[config.mk]
export PLATFORM = asap7
export DESIGN_NAME = serial_shifter
export DESIGN_NICKNAME = d
export VERILOG_FILES = /design/src/rtl/serial_pkg.sv /design/src/rtl/serial_shifter.sv
export SDC_FILE = /design/constraint.sdc
export NUM_CORES = 1
export LEC_CHECK = 0
export BUFFER_PORTS_ARGS = -buffer_cell BUFx2_ASAP7_75t_R
export CAP_MARGIN = 25
export CORE_MARGIN = 0.75
export CORE_UTILIZATION = 49
export CORNER = BC
export DETAILED_ROUTE_END_ITERATION = 8
export PLACE_DENSITY = 0.82
export SETUP_SLACK_MARGIN = 40.0
export SKIP_LAST_GASP = 1
export SYNTH_ARGS = -nofsm -noshare
export SYNTH_HDL_FRONTEND = slang
export SYNTH_SLANG_ARGS = --single-unit
export TNS_END_PERCENT = 10
[constraint.sdc]
# times in ps, capacitances in fF
create_clock -name sclk -period 160 [get_ports sclk]
set_clock_uncertainty 10 [all_clocks]
set_input_delay 0 -clock sclk [delete_from_list [all_inputs] [get_ports sclk]]
set_output_delay 0 -clock sclk [all_outputs]
set_load 0.5 [all_outputs]
[src/rtl/serial_pkg.sv]
// Shared constants, state type and sizing helper for the serial digit link.
package serial_pkg;

    localparam int unsigned SERIAL_WIDTH_DEFAULT = 32;

    typedef enum logic {
        StIdle,
        StShift
    } shift_state_e;

    // Counter must hold WIDTH itself, not just WIDTH-1.
    function automatic int unsigned bitcnt_width(input int unsigned width);
        return $clog2(width + 1);
    endfunction

endpackage

[src/rtl/serial_shifter.sv]
// Parallel-load, MSB-first serial shifter with an active-high frame enable.
module serial_shifter
    import serial_pkg::*;
#(
    parameter int unsigned WIDTH = SERIAL_WIDTH_DEFAULT
) (
    input  logic             sclk,
    input  logic             rst,
    input  logic             load_data,
    input  logic [WIDTH-1:0] data_in,
    output logic             data_enable,
    output logic             sdo
);

    localparam int unsigned CntW = bitcnt_width(WIDTH);

    shift_state_e     r_state;
    shift_state_e     w_state_d;
    logic [WIDTH-1:0] r_shreg;
    logic [CntW-1:0]  r_bitcnt;
    logic             r_load_q;
    logic             w_accept;
    logic             w_busy;
    logic             w_last;

    assign w_accept = load_data & ~r_load_q;
    assign w_busy   = (r_state == StShift);
    assign w_last   = (r_bitcnt == CntW'(1));

    always_ff @(posedge sclk) begin
        if (rst) begin
            r_state <= StIdle;
        end else begin
            r_state <= w_state_d;
        end
    end

    // A fresh load always wins, so a restart or back-to-back word never drops the frame.
    always_comb begin
        w_state_d = r_state;
        unique case (r_state)
            StIdle: begin
                if (w_accept) w_state_d = StShift;
            end
            StShift: begin
                if (!w_accept && w_last) w_state_d = StIdle;
            end
            default: w_state_d = StIdle;
        endcase
    end

    always_ff @(posedge sclk) begin
        if (rst) begin
            r_shreg  <= '0;
            r_bitcnt <= '0;
            r_load_q <= 1'b0;
        end else begin
            r_load_q <= load_data;
            if (w_accept) begin
                r_shreg  <= data_in;
                r_bitcnt <= CntW'(WIDTH);
            end else if (w_busy) begin
                r_shreg  <= {r_shreg[WIDTH-2:0], 1'b0};
                r_bitcnt <= r_bitcnt - CntW'(1);
            end
        end
    end

    always_comb begin
        data_enable = w_busy;
        sdo         = w_busy ? r_shreg[WIDTH-1] : 1'b0;
    end

endmodule

After elaboration in Yosys (flattened, before gate mapping)
Index checks and enable logic that the tools add are counted.
Widths: inputs -> output; s select.
{ "word_totals": {"regBits": 40, "latch_bits": 0, "mem_bits_rw": 0, "mem_bits_ro": 0, "elab_cells": 22, "n_memories": 0} }
{ "op_classes": {"addsub": 1, "multipliers": 0, "n_div": 0, "magnitude_cmp": 0, "eq_ne": 1, "shifts": 0, "muxes": 8, "bitwise_logic": 3, "reduce_logical": 4} }
{ "ops": {"columns": ["op", "count"], "rows": [
  ["$mux 32", 2],
  ["$mux 6", 2],
  ["$eq 6x1->1 const B", 1],
  ["$sub 6x1->6 const B", 1],
  ["$mux 1", 3],
  ["$not 1->1", 2],
  ["$pmux 1 s2", 1],
  ["$reduce_bool 2->1", 1],
  ["$reduce_or 2->1", 1],
  ["$and 1x1->1", 1],
  ["$logic_and 1x1->1", 1],
  ["$logic_not 1->1", 1]
]} }

Depth between registers and ports, before layout
Gate-level depths: netlist of the first run.
{ "logic_depth": {"ltp_word": 6, "mapped_depth": 6, "ltp_nobuf": 4} }

Worst setup path before layout of the first run
OpenSTA, ideal clock, no wires.
{ "synth_timing": {"path_type": "register to register", "start": "register r_state (netlist: data_enable)", "end": "register r_shreg[28]", "arrival_time_ps": 129.6, "t_required_ps": 135.1, "slack_ps": 5.5, "stages_incl_launch_ff": 6, "period_less_slack_ps": 154.5, "path_cell_list": "DFFHQNx1 -> BUFx6f -> BUFx3 -> OA211x2 -> AO21x1 -> AND2x4"} }
{ "synth_via": {"elab_chain_len": 1} }
{ "synth_lines": {"columns": ["item", "line_no", "source"], "rows": [
  ["from (decl)", "serial_shifter.sv:17", "shift_state_e r_state;"],
  ["from (signal assigned)", "serial_shifter.sv:32", "r_state <= StIdle;"],
  ["from (signal assigned)", "serial_shifter.sv:34", "r_state <= w_state_d;"],
  ["$reduce_bool 2->1 (no line)", null, null],
  ["to (signal assigned)", "serial_shifter.sv:60", "r_shreg <= data_in;"],
  ["to (signal assigned)", "serial_shifter.sv:63", "r_shreg <= {r_shreg[WIDTH-2:0], 1'b0};"],
  ["to (decl)", "serial_shifter.sv:19", "logic [WIDTH-1:0] r_shreg;"]
]} }
No other way between the ends.
A chain may end at the register's enable or synchronous reset.

Worst setup path in the final report of the first run
{ "layout_timing": {"start": "register r_state (netlist: data_enable)", "end": "register r_shreg[24]"} }
Same word-level chain as after synthesis.

==> metrics.md, run 1 <==
| Metric | Value |
|---|---|
| Worst VDD drop | 6138 uV |
| H-Tree Depth | 2 |
| DR vias/cell | 6.007 |
| Pre-CTS WS | 1.123 ps |
| Pwr Total | 0.9373 mW |
| Number of antenna-violating nets in the routed design | 0 |
| Hold Startpoint | load_data |
| Fmax | 6407 MHz |
| Syn avg cell area | 0.1303 sq um |
| 1st-iter DRT viols | 34 |
| Critical path endpoint | r_shreg[24] |
| Flop-to-flop setup slack | 4 ps |
| Wire per inst | 1.468 um |
| Cell row count | 28 |
| Post-Syn Area | 29.71 sq um |
| Max-Slew Margin vs Limit | 0.8537 |
| WS Path Type | flop to flop |
| Die width | 9.287 um |
| Syn-to-layout area delta | 43.72% |
| Leakage power | 28.00 nW |
| Core area | 58.79 sq um |
| RSZ-0062 raised after global routing | yes |
| Final Cycle Share | 0.9754 |
| PwrDens | 21950 nW/um^2 |
| CP Capture Type | flop |
| Outcome | complete, no violations |
| Drt drc | 0 |
| Root Buffer | BUFx2 |
| Largest net degree at the start of global routing | 36 |
| Clock tree buffer depth | 2 |
| Worst setup startpoint | data_enable |
| Final Hold Fails | 0 |
| Ratio of cells with drive above 1 in the final layout | 0.6455 |
| Fraction of registers with async set/reset | 0 |
| Synthesized instance count | 228 |
| I/O Pins | 37 |
| Initial Utilization | 0.5055 |
| Commonest non-fill, non-tap cell in the layout | BUFx2 |
| Clock latency on the worst-skew pair | 39 ps |
| WHS Path Cells | 4 |
| Capturing point of the worst reg2reg path | r_shreg[24] |
| TritonCTS clock tree | built |
| Setup slack after layout | 3.930 ps |
| Clock Sink Count | 40 |
| Syn. warnings | 1 |
| Worst min path class | primary input to flop |
| Setup violations, final | 0 |
| Register area share after synthesis | 0.3925 |
| Synthesized flop and latch total | 40 |
| Port Buffers | 36 |
| CP startpoint kind | flop |
| CTS buffer count | 5 |
| Critical-path maximum fanout | 19 |
| Die Ht | 9.287 um |
| Diode count | 0 |
| Slew @ Worst Pin | 46.81 ps |
| Total global routing overflow | 0 |
| Hpwl dp | 338.9 um |
| Count of cell types in the netlist | 20 |
| Routability cong. | 0.5069 |
| Die area | 86.25 sq um |
| Most frequent cells in the layout | BUFx2, DFFHQNx1, NAND2x1, OA211x2, INVx1 |
| Worst R2R Start | data_enable |
| Worst-case reg-to-reg path depth | 5 |
| Fin nets | 412 |
| Data required time of the worst path | 182 ps |
| Fin crit period | 156.1 ps |
| Syn Nets | 263 |
| Reg clk slew, reported paths | 27 ps |
| Post-synth top flop | DFFHQNx1 |
| Drt pass-1 iters | 3 |
| First-pass GRT wire length | 1084 um |
| Layout fillers | 284 |
| # Max-Cap Violations | 0 |
| Fin. max-slew vios | 0 |
| Vias in the first global route | 2596 |
| Arrival time worst endpoint | 178 ps |
| Vias post-DR | 2607 |
| Gr usage total | 0.09629 |
| Post-Route WL | 637 um |
## worst min path at each step
| stage | endpoint |
|---|---|
| floorplan | data_enable |
| global route | r_load_q |
| finish | r_load_q |
| CTS | r_shreg[4] |
| global placement | data_enable |
| detailed placement | data_enable |
## what timing repair did
| item | in CTS | in global routing |
|---|---|---|
| cloned | 2 | 0 |
| gates resized for setup | 3 | 0 |
| endpoints found under the setup margin | 41 | 41 |
| setup buffers | 2 | 0 |
| hold endpoints to repair | 40 | 2 |
| hold buffers | 101 | 2 |
## cell families after synthesis
kind of cell,Yosys count,synth area share
simple gates,77,0.2517
compound gates,70,0.2502
flops,40,0.3925
buf+inv,38,0.08930
xor+xnor,3,0.01619
## through the flow
step / cells / TNS [ps] / area (sq um) / util / hold WS [ps]
floorplan: 228 / 0 / 29.80 / - / -14.74
global route: 434 / -0.9823 / 42.70 / 0.7264 / 1.161
finish: 434 / 0 / 42.70 / 0.7264 / 2.483
global placement: 319 / 0 / 34.10 / 0.5801 / -0.05426
CTS: 432 / 0 / 42.56 / 0.7240 / -0.4728
detailed placement: 319 / 0 / 34.10 / 0.5801 / -0.3753
## synth_stat cells (all sizes together) (2+ instances only)
library cell,n,area share
AND2,22,0.086
AND3,18,0.053
AND4,3,0.010
AO21,18,0.053
AOI21,2,0.0079
BUF,18,0.059
DFFHQN,40,0.39
INV,20,0.030
NAND2,32,0.096
NOR2,2,0.0059
OA21,18,0.062
OA211,31,0.12
XNOR2,2,0.011
## report_power, final
part	switching, mW	internal, mW
clock network	0.121	0.0731
registers	0.0201	0.416
logic	0.117	0.190
total	0.258	0.679
## critical path, stage by stage, from the launching register on
cell      delay [ps]
DFFHQNx1          49
BUFx10            28
NAND2x1           13
OA211x2           20
AO21x1            13
AND2x4            14
## layout make-up
| class | count | area (sq um) | area share |
|---|---|---|---|
| inverter | 20 | 0.8894 | 0.02083 |
| timing repair buffer | 160 | 12.50 | 0.2926 |
| multi-input combinational | 150 | 15.40 | 0.3605 |
| tap | 56 | 1.633 | 0.03824 |
| sequential | 40 | 11.66 | 0.2731 |
| clock buffer | 8 | 0.6269 | 0.01468 |
## metal layers
| layer | wire length (um) | track usage |
|---|---|---|
| M7 | 0 | 0 |
| M6 | 0 | 0 |
| M5 | 18 | 0.02871 |
| M4 | 47 | 0.02363 |
| M2 | 237 | 0.2015 |
| M3 | 334 | 0.2094 |
## flip-flops by register name, summed over array words and instances (netlist names)
| signal | cells |
|---|---|
| r_shreg | 32 |
| r_bitcnt | 6 |
| data_enable | 1 |
| r_load_q | 1 |
Power figures use the tool's default switching activity.
==> run 2: changes to the inputs <==
--- a/config.mk
+++ b/config.mk
@@ -5,11 +5,13 @@
 export SDC_FILE = /design/constraint.sdc
 export NUM_CORES = 1
 export LEC_CHECK = 0
+export ABC_AREA = 1
 export BUFFER_PORTS_ARGS = -buffer_cell BUFx2_ASAP7_75t_R
 export CAP_MARGIN = 25
 export CORE_MARGIN = 0.75
 export CORE_UTILIZATION = 49
 export CORNER = BC
+export CTS_CLUSTER_SIZE = 14
 export DETAILED_ROUTE_END_ITERATION = 8
 export PLACE_DENSITY = 0.82
 export SETUP_SLACK_MARGIN = 40.0
==> metrics.md, run 2 <==
| Metric | Value |
|---|---|
| Outcome | complete, no violations (unchanged) |
| 1st-iter DRT viols | 50 (was 34) |
| Routability cong. | 0.5311 (was 0.5069) |
| Post-synth top flop | DFFHQNx1 (unchanged) |
| Vias post-DR | 2708 (was 2607) |
| Final Hold Fails | 0 (unchanged) |
| Ratio of cells with drive above 1 in the final layout | 0.6203 (was 0.6455) |
| Fin. max-slew vios | 0 (unchanged) |
| Synthesized instance count | 243 (was 228) |
| Drt pass-1 iters | 2 (was 3) |
| Total global routing overflow | 0 (unchanged) |
| Layout fillers | 233 (was 284) |
| Crit-path slowest cell | DFFHQNx1 (unchanged) |
| H-Tree Depth | 2 (unchanged) |
| Largest register FFs | 32 (unchanged) |
| Register name with the most flops | r_shreg (unchanged) |
| Diode count | 0 (unchanged) |
| RSZ-0062 raised after global routing | yes (unchanged) |
| Hpwl dp | 351.9 um (was 338.9 um) |
| Fmax | 6636 MHz (was 6407 MHz) |
| Synthesized flop and latch total | 40 (unchanged) |
| Leakage power | 27.15 nW (was 28.00 nW) |
| Biggest regs | r_shreg: 32 flops, r_bitcnt: 6 flops (unchanged) |
| Root Buffer | BUFx2 (unchanged) |
| Register area | 11.68 sq um (was 11.66 sq um) |
| WS Path Type | flop to flop (unchanged) |
| Gr usage total | 0.09660 (was 0.09629) |
| I/O Pins | 37 (unchanged) |
| Most frequent cells in the layout | BUFx2, OA21x2, DFFHQNx1 (was BUFx2, DFFHQNx1, NAND2x1, OA211x2, INVx1) |
| Die area | 88.83 sq um (was 86.25 sq um) |
| Data required time of the worst path | 182 ps (about the same) |
| Port Buffers | 36 (unchanged) |
| Sum of negative setup slack | 0 ps (unchanged) |
| Reg clk slew, reported paths | 28 ps (was 27 ps) |
| Number of antenna-violating nets in the routed design | 0 (unchanged) |
| Clock Sink Count | 40 (unchanged) |
| Register area share after synthesis | 0.3790 (was 0.3925) |
| Final Cycle Share | 0.9419 (was 0.9754) |
| Post-Syn Area | 30.78 sq um (was 29.71 sq um) |
| Share of the synthesized area in the top cell type | 0.3790 (was 0.3925) |
| Fraction of registers with async set/reset | 0 (unchanged) |
| Max-Slew Margin vs Limit | 0.8661 (was 0.8537) |
| Multi-input gate area | 15.78 sq um (was 15.40 sq um) |
| Post-Route WL | 702 um (was 637 um) |
| Die width | 9.425 um (was 9.287 um) |
| Most frequent cells after synthesis | OA21x2, DFFHQNx1, NOR2x1 (was DFFHQNx1, NAND2x1, OA211x2) |
| M4 Wirelength | 49 um (was 47 um) |
| Worst-path cell chain | NAND2x2, BUFx6f, OA21x2, OA21x2 (was BUFx10, NAND2x1, OA211x2, AO21x1, AND2x4) |
| M2 wire length | 267 um (was 237 um) |
| Fin nets | 437 (was 412) |
| Cell row count | 29 (was 28) |
| Core area | 61.73 sq um (was 58.79 sq um) |
| Drt drc | 0 (unchanged) |
| CP startpoint kind | flop (unchanged) |
| CTS buffer count | 5 (unchanged) |
| Max incr delay on CP | 48 ps (was 49 ps) |
| Worst hold margin | 5.065 ps (was 2.483 ps) |
| Slew @ Worst Pin | 42.83 ps (was 46.81 ps) |
| Commonest non-fill, non-tap cell in the layout | BUFx2 (unchanged) |
| Most common cell in the netlist | OA21x2 (was DFFHQNx1) |
| Vias in the first global route | 2546 (was 2596) |
| Wire per inst | 1.523 um (was 1.468 um) |
| PwrDens | 21020 nW/um^2 (was 21950 nW/um^2) |
| Area leader, netlist | DFFHQNx1 (unchanged) |
| TritonCTS clock tree | built (unchanged) |
| Worst min path class | primary input to flop (unchanged) |
| Syn avg cell area | 0.1267 sq um (was 0.1303 sq um) |
| CP Capture Type | flop (unchanged) |
| Worst VDD drop | 6160 uV (was 6138 uV) |
| Syn. warnings | 1 (unchanged) |
| Initial Utilization | 0.4986 (was 0.5055) |
| Critical-path maximum fanout | 17 (was 19) |
| DR vias/cell | 5.874 (was 6.007) |
| Count of cell types in the netlist | 22 (was 20) |
| Clock tree buffer depth | 2 (unchanged) |
| Largest net degree at the start of global routing | 22 (was 36) |
| Clock latency on the worst-skew pair | 40 ps (was 39 ps) |
| # Max-Cap Violations | 0 (unchanged) |
| Routed wl M3 | 371 um (was 334 um) |
| First-pass GRT wire length | 1091 um (was 1084 um) |
| Die Ht | 9.425 um (was 9.287 um) |
| CP most frequent cell | OA21x2 |
| Arrival time worst endpoint | 173 ps (was 178 ps) |
| Fin crit period | 150.7 ps (was 156.1 ps) |
| Syn Nets | 278 (was 263) |
| Area contributors post-synth | DFFHQNx1, OA21x2, NOR2x1, AO21x1, OAI21x1 (was DFFHQNx1, OA211x2, NAND2x1, OA21x2, AND2x4) |
| Syn-to-layout area delta | 47.33% (was 43.72%) |
| Setup violations, final | 0 (unchanged) |
==> run 2: changes by cell type after synthesis, moves of 8 or more <==
cell	before	now
OA21x2	18	59
NOR2x1	2	36
OA211x2	31	0
NAND2x1	31	12
AND2x2	11	3
OAI21x1	0	12
AND2x4	11	0
AND3x1	18	1
==> run 2: final timing paths <==
| check | startpoint | to | slack (ps) | depth (start not counted) |
|---|---|---|---|---|
| max | r_load_q | r_shreg[25] | 9 | 4 |
| min | data_in[5] | r_shreg[5] | 5 | 7 |
| max reg2reg | r_load_q | r_shreg[25] | 9 | 4 |
| min reg2reg | r_shreg[0] | r_shreg[0] | 36 | 3 |
==> run 2: per-layer routing <==
layer	track usage	share of wire	vias up
M4	0.02799	0.070	24
M1	-	-	1106
M7	0	0	-
M5	0.02146	0.020	0
M6	0	0	0
M2	0.2063	0.38	1441
M3	0.2082	0.53	137
==> run 2: area by class of cell <==
class                           instances  share of cell area
Clock buffer                            8             0.01383
Inverter                               29             0.03087
Multi-Input combinational cell        157              0.3479
Sequential cell                        40              0.2576
Tap cell                               58             0.03730
Timing Repair Buffer                  169              0.3125
==> run 2: repair_timing <==
| action | CTS | global route |
|---|---|---|
| pin swaps | 3 | 1 |
| gates cloned | 0 | 0 |
| hold endpoints to repair | 35 | 4 |
| resized for setup | 14 | 8 |
| setup buffers | 8 | 9 |
| hold buffers | 101 | 4 |
| endpoints found under the setup margin | 41 | 41 |
==> run 2: cells by family after synthesis <==
family / after synthesis / synth area share
DFF: 40 / 0.3790
AOI/OAI and AO/OA: 102 / 0.3387
buffers and inverters: 46 / 0.1180
and+or+nand+nor: 55 / 0.1644
==> run 2: stage by stage <==
| stage | cell area, sq um | worst slack [ps] | power, mW | util | instances |
|---|---|---|---|---|---|
| 2_1_floorplan | 30.79 | 20.52 | 0.6393 | - | 243 |
| 3_3_place_gp | 34.10 | 10.85 | 0.6599 | 0.5524 | 331 |
| 4_1_cts | 43.90 | 13.37 | 0.9274 | 0.7111 | 448 |
| 3_5_place_dp | 34.10 | 8.631 | 0.6622 | 0.5524 | 331 |
| 6_report | 45.34 | 9.297 | 0.9530 | 0.7345 | 461 |
| 5_1_grt | 45.34 | 5.158 | 0.9775 | 0.7345 | 461 |
==> run 2: report_power, final <==
part	internal, mW	switching (mW)
clock network	0.0731	0.124
logic	0.183	0.133
registers	0.413	0.0260
==> run 2: worst max-delay path, delay by kind of cell (launching register included) <==
family	cells	cell delay, ps
and+or+nand+nor	1	22
AOI/OAI and AO/OA	2	35
buffers and inverters	1	22
DFF	1	48
